$ cat config.mk
export PLATFORM = asap7
export DESIGN_NAME = noc_packet_transmitter_flat
export DESIGN_NICKNAME = d
export VERILOG_FILES = /design/src/rtl/noc_packet_transmitter_if.sv /design/src/rtl/noc_packet_transmitter.sv /design/src/flat_wrapper.sv
export SDC_FILE = /design/constraint.sdc
export NUM_CORES = 1
export LEC_CHECK = 0
export ABC_AREA = 1
export BUFFER_PORTS_ARGS = -buffer_cell BUFx2_ASAP7_75t_R
export CORE_MARGIN = 1.2
export CORE_UTILIZATION = 30
export CORNER = BC
export DETAILED_ROUTE_END_ITERATION = 8
export MAX_ROUTING_LAYER = M5
export PLACE_DENSITY = 0.59
export SYNTH_ARGS = -nofsm -noshare
export SYNTH_HDL_FRONTEND = slang
export SYNTH_SLANG_ARGS = --single-unit
$ cat constraint.sdc
# times in ps, capacitances in fF
create_clock -name clk -period 250 [get_ports clk]
set_input_delay 50 -clock clk [delete_from_list [all_inputs] [get_ports clk]]
set_output_delay 50 -clock clk [all_outputs]
set_load 1 [all_outputs]
$ cat src/rtl/noc_packet_transmitter_if.sv
`default_nettype none
// ============================================================================
// Module      : noc_packet_transmitter_if
// Description : Producer-side and link-side valid/ready bundle plus status
//               outputs of the NoC packet transmitter.
// Revision    : 1.0 - initial release
// ============================================================================
interface noc_packet_transmitter_if #(
    parameter int DATA_WIDTH = 32
);
    logic                  in_valid;
    logic                  in_ready;
    logic [DATA_WIDTH-1:0] in_data;
    logic                  out_valid;
    logic                  out_ready;
    logic [DATA_WIDTH-1:0] out_data;
    logic                  out_last;
    logic                  busy;
    logic [7:0]            pkt_count;

    // master: the environment driving flits in and consuming them at the link
    modport master (
        output in_valid, in_data, out_ready,
        input  in_ready, out_valid, out_data, out_last, busy, pkt_count
    );

    // slave: the transmitter itself
    modport slave (
        input  in_valid, in_data, out_ready,
        output in_ready, out_valid, out_data, out_last, busy, pkt_count
    );
endinterface
`default_nettype wire

$ cat src/rtl/noc_packet_transmitter.sv
`default_nettype none
// ============================================================================
// Module      : noc_packet_transmitter
// Description : Buffers producer flits in a FIFO and releases them to the NoC
//               link as whole PKT_LEN packets over valid/ready, tagging the
//               last flit and counting completed packets.
// Revision    : 1.0 - initial release
// ============================================================================
module noc_packet_transmitter #(
    parameter int DATA_WIDTH = 32,
    parameter int PKT_LEN    = 4,
    parameter int FIFO_DEPTH = 8
) (
    input  wire                          clk,
    input  wire                          reset,
    noc_packet_transmitter_if.slave      bus
);

    localparam int c_PTR_W = $clog2(FIFO_DEPTH);
    localparam int c_CNT_W = c_PTR_W + 1;

    localparam logic [c_CNT_W-1:0] c_DEPTH    = c_CNT_W'(FIFO_DEPTH);
    localparam logic [c_CNT_W-1:0] c_PKT_LEN  = c_CNT_W'(PKT_LEN);
    localparam logic [c_CNT_W-1:0] c_LAST_IDX = c_CNT_W'(PKT_LEN - 1);
    localparam logic [c_CNT_W-1:0] c_CNT_ONE  = c_CNT_W'(1);

    typedef enum logic [0:0] {
        S_IDLE = 1'b0,
        S_SEND = 1'b1
    } state_t;

    logic [DATA_WIDTH-1:0] r_mem [FIFO_DEPTH];
    logic [c_PTR_W-1:0]    r_wr_ptr;
    logic [c_PTR_W-1:0]    r_rd_ptr;
    logic [c_CNT_W-1:0]    r_count;
    logic [c_CNT_W-1:0]    r_flit_cnt;
    logic [7:0]            r_pkt_count;
    state_t                r_state;

    state_t                w_state_nxt;
    logic                  w_in_ready;
    logic                  w_out_valid;
    logic                  w_out_last;
    logic                  w_busy;
    logic                  w_flit_clr;
    logic                  w_push;
    logic                  w_pop;

    // in_ready looks only at the registered occupancy, so a full FIFO stays
    // closed for the cycle in which it is being popped.
    assign w_in_ready = (r_count < c_DEPTH);
    assign w_push     = bus.in_valid && w_in_ready;
    assign w_pop      = w_out_valid && bus.out_ready;

    always_ff @(posedge clk) begin
        if (reset) begin
            r_state <= S_IDLE;
        end else begin
            r_state <= w_state_nxt;
        end
    end

    always_comb begin
        w_state_nxt = r_state;
        w_out_valid = 1'b0;
        w_out_last  = 1'b0;
        w_busy      = 1'b0;
        w_flit_clr  = 1'b0;
        case (r_state)
            S_IDLE: begin
                // A packet only starts once every flit is already buffered,
                // so out_valid can never drop in the middle of a packet.
                if (r_count >= c_PKT_LEN) begin
                    w_state_nxt = S_SEND;
                    w_flit_clr  = 1'b1;
                end
            end
            S_SEND: begin
                w_out_valid = 1'b1;
                w_busy      = 1'b1;
                w_out_last  = (r_flit_cnt == c_LAST_IDX);
                if (w_pop && w_out_last) begin
                    w_state_nxt = S_IDLE;
                end
            end
            default: begin
                w_state_nxt = S_IDLE;
            end
        endcase
    end

    always_ff @(posedge clk) begin
        if (reset) begin
            r_flit_cnt  <= '0;
            r_pkt_count <= '0;
        end else begin
            if (w_flit_clr) begin
                r_flit_cnt <= '0;
            end else if (w_pop) begin
                r_flit_cnt <= r_flit_cnt + c_CNT_ONE;
            end
            if (w_pop && w_out_last) begin
                r_pkt_count <= r_pkt_count + 8'd1;
            end
        end
    end

    // Pointers wrap naturally because FIFO_DEPTH is a power of two.
    always_ff @(posedge clk) begin
        if (reset) begin
            r_wr_ptr <= '0;
            r_rd_ptr <= '0;
            r_count  <= '0;
        end else begin
            if (w_push) begin
                r_wr_ptr <= r_wr_ptr + 1'b1;
            end
            if (w_pop) begin
                r_rd_ptr <= r_rd_ptr + 1'b1;
            end
            case ({w_push, w_pop})
                2'b10:   r_count <= r_count + c_CNT_ONE;
                2'b01:   r_count <= r_count - c_CNT_ONE;
                default: r_count <= r_count;
            endcase
        end
    end

    always_ff @(posedge clk) begin
        if (w_push) begin
            r_mem[r_wr_ptr] <= bus.in_data;
        end
    end

    assign bus.in_ready  = w_in_ready;
    assign bus.out_valid = w_out_valid;
    assign bus.out_data  = r_mem[r_rd_ptr];
    assign bus.out_last  = w_out_last;
    assign bus.busy      = w_busy;
    assign bus.pkt_count = r_pkt_count;

endmodule
`default_nettype wire

$ cat src/flat_wrapper.sv
// flat-port wrapper written by rule: the top's interface ports become plain ports
module noc_packet_transmitter_flat 
#(
    parameter int DATA_WIDTH = 32,
    parameter int PKT_LEN    = 4,
    parameter int FIFO_DEPTH = 8
)
  (clk, reset, bus_in_valid, bus_in_data, bus_out_ready, bus_in_ready, bus_out_valid, bus_out_data, bus_out_last, bus_busy, bus_pkt_count);
  noc_packet_transmitter_if #(.DATA_WIDTH(DATA_WIDTH)) bus_i ();
  input  wire clk;
  input  wire reset;
  input wire logic [$bits(bus_i.in_valid)-1:0] bus_in_valid;
  input wire logic [$bits(bus_i.in_data)-1:0] bus_in_data;
  input wire logic [$bits(bus_i.out_ready)-1:0] bus_out_ready;
  output wire logic [$bits(bus_i.in_ready)-1:0] bus_in_ready;
  output wire logic [$bits(bus_i.out_valid)-1:0] bus_out_valid;
  output wire logic [$bits(bus_i.out_data)-1:0] bus_out_data;
  output wire logic [$bits(bus_i.out_last)-1:0] bus_out_last;
  output wire logic [$bits(bus_i.busy)-1:0] bus_busy;
  output wire logic [$bits(bus_i.pkt_count)-1:0] bus_pkt_count;
  assign bus_i.in_valid = bus_in_valid;
  assign bus_i.in_data = bus_in_data;
  assign bus_i.out_ready = bus_out_ready;
  assign bus_in_ready = bus_i.in_ready;
  assign bus_out_valid = bus_i.out_valid;
  assign bus_out_data = bus_i.out_data;
  assign bus_out_last = bus_i.out_last;
  assign bus_busy = bus_i.busy;
  assign bus_pkt_count = bus_i.pkt_count;
  noc_packet_transmitter #(.DATA_WIDTH(DATA_WIDTH), .PKT_LEN(PKT_LEN), .FIFO_DEPTH(FIFO_DEPTH)) u_core (.clk(clk), .reset(reset), .bus(bus_i));
endmodule
==> impl_metrics.json, run 1 <==
{
  "yosys-top-cells-count": "AO21x1 (326), NAND2x1 (306), DFFHQNx1 (282)",
  "synth_top_area_share_pct": 45.1,
  "synth_cell_type_count": 26,
  "criticalPathCategory": "register to primary output",
  "start_util_pct": 30.5,
  "yosysTopAreaCell": "DFFHQNx1",
  "io_pins": 80,
  "antenna_cells": 0,
  "switching_power_mw": 1.17,
  "drc": 0,
  "dpl.hpwl_mm": 2.41,
  "cp-end-kind": "primary output",
  "r2r_cells": 5,
  "clkPwrFrac_pct": 29.9,
  "setup_tns_ps": -1298,
  "p_per_area_nw_per_um2": 23200,
  "ant_nets": 0,
  "worstPathRequired_ps": 200,
  "nFillCells": 2679,
  "cts.sinks": 282,
  "synthArstFlopShare_pct": 0,
  "cp.arrival_ps": 248,
  "switching_share_pct": 25.2,
  "multiInputGateArea_um2": 89.7,
  "clockBufferDepth": 3,
  "io_buffer_count": 79,
  "vias": 12243,
  "hold_slack_ps": 5.10,
  "ys_seq_area_share_pct": 45.1,
  "setup.worst_path.start_class": "register",
  "gp_congestion": 0.569,
  "syn_avg_cell_area_um2": 0.132,
  "cap_violations": 0,
  "grt.overflow.total": 0,
  "drive_gt1_share_pct": 32.0,
  "routedWlPerCell_um": 2.60,
  "num-nets-final": 1476,
  "hold_path.class": "primary input to register",
  "dieArea_um2": 731,
  "reg2reg_to": "u_core.r_mem[7][17]$_DFFE_PP_",
  "worst_slew_pin_slew_ps": 127,
  "grt_first_pass_wirelength_mm": 6.27,
  "numCtsBuffers": 17,
  "syn-cell-area_um2": 182,
  "num_rows": 90,
  "postRouteWirelength_mm": 4.23,
  "grt_max_degree": 47,
  "min_to": "u_core.r_mem[6][25]$_DFFE_PP_",
  "drt_iter0_markers": 164,
  "syn-num-nets": 1415,
  "ff2ff_setup_slack_ps": 29,
  "layout_min_cycle_time_ps": 298,
  "whs_path_depth": 2,
  "cp_max_fo": 40,
  "status": "finished with violations",
  "yosys_warnings": 1,
  "synth_ff_type": "DFFHQNx1",
  "clkLatencyLatePin_ps": 66,
  "viasPerCell": 7.52,
  "yosys-top-cells-area": "DFFHQNx1 (45%), AO21x1 (16%), OA21x2 (15%)",
  "cts.reportedPaths.clkPinSlew_ps": 18,
  "post-synth-top-count-cell": "AO21x1",
  "vdd_drop_max_uv": 7430,
  "hold_viol": 0,
  "violations": "negative setup slack",
  "die_y_um": 27.0,
  "rsz0062_at_grt": "yes",
  "fin_skew_ps": 6.97,
  "setup_ws_ps": -48.3,
  "h-tree-depth": 1,
  "seqPwrFrac_pct": 50.2,
  "worstHoldStart": "bus_in_data[25]",
  "syn_inst": 1378,
  "r2r-start": "u_core.r_count[3]$_SDFFE_PP0P_",
  "cts_hold_buf": 0,
  "ys_ff_latch": 282,
  "cts_tree": "built",
  "grt_pass1_vias": 10878,
  "fmax_mhz": 3350,
  "p_int_mw": 3.49,
  "drt_pass1_iterations": 4,
  "combPwrFrac_pct": 19.9,
  "die_w_um": 27.0,
  "grtUsageTotal_pct": 8.74,
  "syn2layout_area_growth_pct": 10.7,
  "drv_slew": 0,
  "core-area_um2": 597,
  "regArea_um2": 82.3,
  "setup_violations": 32,
  "slew-limit-headroom_pct": 60.4,
  "finalCritPeriodShare_pct": 119,
  "cts-root-buf": "BUFx8",
  "p_leak_nw": 142
}
## layout by cell type (no fill, tap or decap), types with 2 or more instances in the layout
cell	n
BUFx10	2
BUFx16f	17
INVx2	2
NAND2x2	10
XNOR2x2	2
AND3x1	12
BUFx4f	5
NOR2x1	21
BUFx3	46
AOI21x1	4
OAI21x1	3
BUFx24	3
INVx8	2
NOR2x2	2
DFFHQNx2	2
AO21x1	326
DFFHQNx1	280
NAND2x1	306
BUFx6f	15
INVx1	28
BUFx2	60
BUFx12f	10
OA21x2	263
BUFx8	3
OA211x2	2
AND2x2	8
BUFx12	2
## metal layers
metal	routed length, um	up-vias	track usage, %
M7	0	-	-
M6	0	0	-
M5	91	0	1.02
M4	296	73	1.44
M3	1940	491	13.0
M2	1900	6930	17.2
M1	-	4749	-
## worst max path at each step
stage                     slack, ps          endpoint
final                           -48   bus_out_data[2]
after global routing            -52   bus_out_data[8]
after CTS                       -43  bus_out_data[15]
after detailed placement         16  bus_out_data[31]
after global placement           16  bus_out_data[31]
after floorplan                  54  bus_out_data[10]
## stage by stage
| step | util [%] | std cells | cell area [um^2] | power, mW | worst slack (ps) |
|---|---|---|---|---|---|
| global placement | 31.6 | 1577 | 189 | 3.28 | 15.5 |
| floorplan | - | 1378 | 182 | 3.14 | 54.1 |
| CTS | 33.6 | 1624 | 201 | 4.68 | -43.0 |
| global route | 33.8 | 1628 | 202 | 4.79 | -52.1 |
| finish | 33.8 | 1628 | 202 | 4.67 | -48.3 |
| detailed placement | 31.6 | 1577 | 189 | 3.29 | 15.8 |
## power by group through the flow
| stage | Sequential, mW | Combinational [mW] | Clock, mW |
|---|---|---|---|
| after global placement | 2.40 | 0.881 | 0 |
| after detailed placement | 2.40 | 0.885 | 0 |
| final | 2.34 | 0.927 | 1.40 |
| after floorplan | 2.38 | 0.759 | 0 |
| after global routing | 2.36 | 0.971 | 1.46 |
| after CTS | 2.35 | 0.923 | 1.41 |
## critical path: stages, from the launching register on
cell	delay [ps]
DFFHQNx2	51
INVx2	13
BUFx12f	18
AO21x1	24
AO21x1	16
AO21x1	16
NAND2x1	10
BUFx2	15
## registers in the layout (all words and copies together) (netlist names), named ones only
register              flops
u_core.r_mem            256
u_core.bus.pkt_count      8
u_core.r_count            4
u_core.r_flit_cnt         4
u_core.r_rd_ptr           3
u_core.r_wr_ptr           3
u_core.r_state            1
## area by class of cell
class	count	share of cell area [%]
clock buffers	24	3.31
multi-input cells	966	44.5
repair inverters	2	0.116
well taps	180	2.60
inverters	31	0.738
clock inverters	4	0.318
flip-flops and latches	282	40.8
repair buffers	139	7.59
## cells by family after synthesis
group                      Yosys count  share of synthesized area, %
xor gates and xnor gates             2                         0.176
and+or+nand+nor                    365                          18.0
AOI/OAI and AO/OA                  598                          31.0
adders and majority gates            1                         0.112
buffers and inverters              130                          5.59
DFF                                282                          45.1
## timing repair
action                     4_1_cts  5_1_grt
setup endpoints to repair       32       32
pin swaps                       13       10
resized for setup               51       16
gates cloned                    12        3
setup buffers                    7        1
No activity file was read; power rests on OpenSTA's default activity.
==> run 2, diff against run 1 <==
--- a/config.mk
+++ b/config.mk
@@ -13,6 +13,8 @@
 export DETAILED_ROUTE_END_ITERATION = 8
 export MAX_ROUTING_LAYER = M5
 export PLACE_DENSITY = 0.59
+export SETUP_SLACK_MARGIN = 15.0
 export SYNTH_ARGS = -nofsm -noshare
 export SYNTH_HDL_FRONTEND = slang
 export SYNTH_SLANG_ARGS = --single-unit
+export TNS_END_PERCENT = 100
==> impl_metrics.json, run 2 (synthesized netlist as in run 1, its figures left out) <==
{
  "cts.sinks": 282,
  "finalCritPeriodShare_pct": 119,
  "reg2reg_to": "u_core.r_mem[7][17]$_DFFE_PP_",
  "switching_power_mw": 1.17,
  "grt.overflow.total": 0,
  "antenna_cells": 0,
  "start_util_pct": 30.5,
  "layout_min_cycle_time_ps": 298,
  "io_pins": 80,
  "setup.worst_path.start_class": "register",
  "clkLatencyLatePin_ps": 66,
  "num-nets-final": 1476,
  "regArea_um2": 82.3,
  "hold_viol": 0,
  "routedWlPerCell_um": 2.60,
  "multiInputGateArea_um2": 89.7,
  "grt_pass1_vias": 10878,
  "instances_no_fill": 1628,
  "dieArea_um2": 731,
  "m3_length_mm": 1.94,
  "place_area_um2": 189,
  "worst_slew_pin_slew_ps": 125,
  "dpl.hpwl_mm": 2.41,
  "postRouteWirelength_mm": 4.23,
  "cpMostUsedCell": "AO21x1",
  "final_cell_mix": "AO21x1 (326), NAND2x1 (306), DFFHQNx1 (280)",
  "critPathBufInv": 3,
  "whs_path_depth": 2,
  "cts_hold_buf": 0,
  "setup_tns_ps": -1297,
  "dp.cells": 1577,
  "p_int_mw": 3.49,
  "combPwrFrac_pct": 19.9,
  "largest-register": "u_core.r_mem",
  "cp.arrival_ps": 248,
  "min_to": "u_core.r_mem[6][25]$_DFFE_PP_",
  "violations": "negative setup slack",
  "m2_length_mm": 1.90,
  "drc": 0,
  "final_area_um2": 202,
  "criticalPathCategory": "register to primary output",
  "cts.reportedPaths.clkPinSlew_ps": 18,
  "setup_violations": 32,
  "cp.depth": 7,
  "nFillCells": 2679,
  "h-tree-depth": 1,
  "drv_slew": 0,
  "cts_tree": "built",
  "syn2layout_area_growth_pct": 10.7,
  "switching_share_pct": 25.2,
  "p_per_area_nw_per_um2": 23200,
  "numCtsBuffers": 17,
  "worstHoldStart": "bus_in_data[25]",
  "die_w_um": 27.0,
  "hold_slack_ps": 5.15,
  "r2r-start": "u_core.r_count[3]$_SDFFE_PP0P_",
  "cp_max_fo": 40,
  "r2r_cells": 5,
  "die_y_um": 27.0,
  "cpMaxStageDelayCell": "DFFHQNx2",
  "final_common_cell": "AO21x1",
  "clkPwrFrac_pct": 29.9,
  "vdd_drop_max_uv": 7430,
  "cp-end-kind": "primary output",
  "drive_gt1_share_pct": 32.0,
  "num_rows": 90,
  "worstPathRequired_ps": 200,
  "viasPerCell": 7.53,
  "status": "finished with violations",
  "io_buffer_count": 79,
  "grt_max_degree": 47,
  "cp_slowest_stage_delay_ps": 51,
  "core-area_um2": 597,
  "grt_first_pass_wirelength_mm": 6.27,
  "grtUsageTotal_pct": 8.74,
  "ff2ff_setup_slack_ps": 29,
  "rsz0062_at_grt": "yes",
  "gp_congestion": 0.569,
  "p_leak_nw": 142,
  "setup_ws_ps": -48.2,
  "vias": 12260,
  "drt_iter0_markers": 170,
  "dr_wl_m4_um": 295,
  "hold_path.class": "primary input to register",
  "path_cells": "INVx2, BUFx12f, AO21x1, AO21x1, AO21x1, NAND2x1, BUFx2",
  "largest_register_ffs": 256,
  "critPathTopFamily": "compound AO/OA/AOI/OAI gates",
  "slew-limit-headroom_pct": 60.9,
  "cap_violations": 0,
  "seqPwrFrac_pct": 50.2,
  "fmax_mhz": 3350,
  "cts-root-buf": "BUFx8",
  "ant_nets": 0,
  "fin_skew_ps": 6.98,
  "drt_pass1_iterations": 4,
  "clockBufferDepth": 3
}
run 2: cell counts in the layout (fill, tap and decap cells not counted):
No cell type changed its count.
run 2: worst max-delay path by stage:
stage / slack [ps] / to
6_report: -48 / bus_out_data[2]
5_1_grt: -52 / bus_out_data[8]
4_1_cts: -43 / bus_out_data[15]
3_5_place_dp: 16 / bus_out_data[31]
3_3_place_gp: 16 / bus_out_data[31]
2_1_floorplan: 54 / bus_out_data[10]
run 2: area by class of cell:
class / instances / share of cell area (%)
Multi-Input combinational cell: 966 / 44.5
Inverter: 31 / 0.738
Clock inverter: 4 / 0.318
Sequential cell: 282 / 40.8
Clock buffer: 24 / 3.31
Tap cell: 180 / 2.60
Timing Repair inverter: 2 / 0.116
Timing Repair Buffer: 139 / 7.59
run 2: repair_timing:
item,CTS,global route
pin swaps,13,10
gates resized for setup,51,16
gates cloned,12,3
setup endpoints to repair,32,32
setup buffers,7,1
run 2: through the flow:
step	total power [mW]	setup WS (ps)	utilization (%)
2_1_floorplan	3.14	54.1	-
3_3_place_gp	3.28	15.5	31.6
3_5_place_dp	3.29	15.8	31.6
4_1_cts	4.68	-43.0	33.6
5_1_grt	4.79	-52.1	33.8
6_report	4.67	-48.2	33.8
run 2: routing by layer:
metal,GRT usage (%),vias to the layer above,part of all wire (%)
M6,-,0,0
M7,-,-,0
M3,13.0,494,46
M4,1.44,73,7.0
M1,-,4749,-
M5,1.02,0,2.2
M2,17.2,6944,45
run 2: power groups by stage:
stage	logic, mW	registers, mW	clock network, mW
after CTS	0.923	2.35	1.41
after global routing	0.971	2.36	1.46
after global placement	0.881	2.40	0
after detailed placement	0.885	2.40	0
final	0.927	2.34	1.40
after floorplan	0.759	2.38	0
==> run 3, diff against run 2 <==
--- a/config.mk
+++ b/config.mk
@@ -12,7 +12,7 @@
 export CORNER = BC
 export DETAILED_ROUTE_END_ITERATION = 8
 export MAX_ROUTING_LAYER = M5
-export PLACE_DENSITY = 0.59
+export PLACE_DENSITY = 0.52
 export SETUP_SLACK_MARGIN = 15.0
 export SYNTH_ARGS = -nofsm -noshare
 export SYNTH_HDL_FRONTEND = slang
==> impl_metrics.json, run 3 (synthesized netlist as in run 1, its figures left out) <==
{
  "io_buffer_count": 79,
  "post-place-ws_ps": 16.7,
  "cts-root-buf": "BUFx8",
  "largest_register_ffs": 256,
  "instances_no_fill": 1633,
  "r2r-start": "u_core.r_count[3]$_SDFFE_PP0P_",
  "num-nets-final": 1480,
  "clkLatencyLatePin_ps": 66,
  "drive_gt1_share_pct": 32.2,
  "status": "finished with violations",
  "worstHoldStart": "reset",
  "viasPerCell": 7.47,
  "worst_slew_pin_slew_ps": 99.2,
  "dpl.hpwl_mm": 2.46,
  "m3_length_mm": 1.96,
  "drt_iter0_markers": 188,
  "h-tree-depth": 1,
  "cts.sinks": 282,
  "vias": 12205,
  "setup_ws_ps": -43.5,
  "postRouteWirelength_mm": 4.27,
  "layout_min_cycle_time_ps": 293,
  "hold_viol": 0,
  "largest-register": "u_core.r_mem",
  "final_common_cell": "AO21x1",
  "min_to": "u_core.bus.pkt_count[5]$_SDFFE_PP0P_",
  "grtUsageTotal_pct": 8.89,
  "drc": 0,
  "clockBufferDepth": 3,
  "drt_pass1_iterations": 3,
  "slew-limit-headroom_pct": 69.0,
  "start_util_pct": 30.5,
  "rsz0062_at_grt": "yes",
  "m2_length_mm": 1.95,
  "violations": "negative setup slack",
  "syn2layout_area_growth_pct": 10.7,
  "final_cell_mix": "AO21x1 (326), NAND2x1 (306), DFFHQNx1 (280)",
  "cp_max_fo": 18,
  "core-area_um2": 597,
  "hold_path.class": "primary input to register",
  "worstPathRequired_ps": 200,
  "nFillCells": 2747,
  "place_area_um2": 190,
  "grt_max_degree": 39,
  "dr_wl_m4_um": 261,
  "final_area_um2": 202,
  "die_y_um": 27.0,
  "dieArea_um2": 731,
  "vdd_drop_max_uv": 6100,
  "reg2reg_to": "u_core.r_mem[6][16]$_DFFE_PP_",
  "num_rows": 90,
  "ant_nets": 0,
  "grt_first_pass_wirelength_mm": 6.34,
  "cap_violations": 0,
  "cts_tree": "built",
  "numCtsBuffers": 17,
  "r2r_cells": 5,
  "finalCritPeriodShare_pct": 117,
  "routedWlPerCell_um": 2.61,
  "setup.worst_path.start_class": "register",
  "grt_pass1_vias": 11013,
  "cp.arrival_ps": 244,
  "die_w_um": 27.0,
  "antenna_cells": 0,
  "grt.overflow.total": 0,
  "cts_hold_buf": 0,
  "p_per_area_nw_per_um2": 22700,
  "gp_congestion": 0.569,
  "cp-end-kind": "primary output",
  "criticalPathCategory": "register to primary output",
  "io_pins": 80,
  "setup_violations": 32,
  "whs_path_depth": 3,
  "cts.reportedPaths.clkPinSlew_ps": 17,
  "drv_slew": 0,
  "fmax_mhz": 3410,
  "fin_skew_ps": 5.51,
  "dp.cells": 1580,
  "p_leak_nw": 144,
  "ff2ff_setup_slack_ps": 21
}
run 3: cell count changes in the layout (fill, tap and decap cells not counted), sizes merged:
cell / before / now
INV: 36 / 37
BUF: 163 / 168
CKINVDC: 1 / 0
run 3: critical path, cell delays in order, from the launching register on:
cell	delay (ps)
DFFHQNx2	42
BUFx6f	19
INVx6	9
BUFx6f	16
AO21x1	20
AO21x1	15
AO21x1	18
NAND2x1	11
BUFx2	15
run 3: worst max path at each step:
stage,startpoint,endpoint,cells after the start
floorplan,register,bus_out_data[10],7
global placement,register,bus_out_data[26],7
detailed placement,bus_in_valid,u_core.r_mem[6][16]$_DFFE_PP_,6
CTS,register,bus_out_data[26],8
global route,register,bus_out_data[30],8
finish,register,bus_out_data[30],8
run 3: final cells by class:
cell class              instances  area (um^2)  area share, %
repair inverters                1       0.0729         0.0361
repair buffers                144         16.4           8.15
flip-flops and latches        282         82.3           40.8
well taps                     180         5.25           2.60
clock inverters                 5        0.437          0.217
clock buffers                  24         6.02           2.99
multi-input cells             966         89.7           44.5
inverters                      31         1.49          0.737
run 3: timing repair:
action,4_1_cts,5_1_grt
setup buffers,16,0
resized for setup,24,17
gates cloned,7,1
pin swaps,3,26
endpoints found under the setup margin,32,32
run 3: per-layer routing:
metal,vias up,global-route usage (%),part of all wire [%]
M1,4758,-,-
M2,6915,17.4,46
M3,462,13.3,46
M4,70,1.37,6.1
M5,0,1.19,2.2
M6,0,-,0
M7,-,-,0
run 3: power by group:
part           internal, mW  total [mW]  switching, mW
sequential             2.16        2.34          0.187
combinational         0.578       0.931          0.353
clock                 0.675        1.30          0.625
total                  3.41        4.57           1.16
run 3: metrics by stage:
step	hold slack, ps	utilization, %	power (mW)	TNS (ps)
after floorplan	35.2	-	3.14	0
after global placement	36.0	31.9	3.30	0
after detailed placement	37.1	31.9	3.30	0
after CTS	3.73	33.7	4.60	-1290
after global routing	3.71	33.8	4.70	-1543
final	5.52	33.8	4.57	-1233
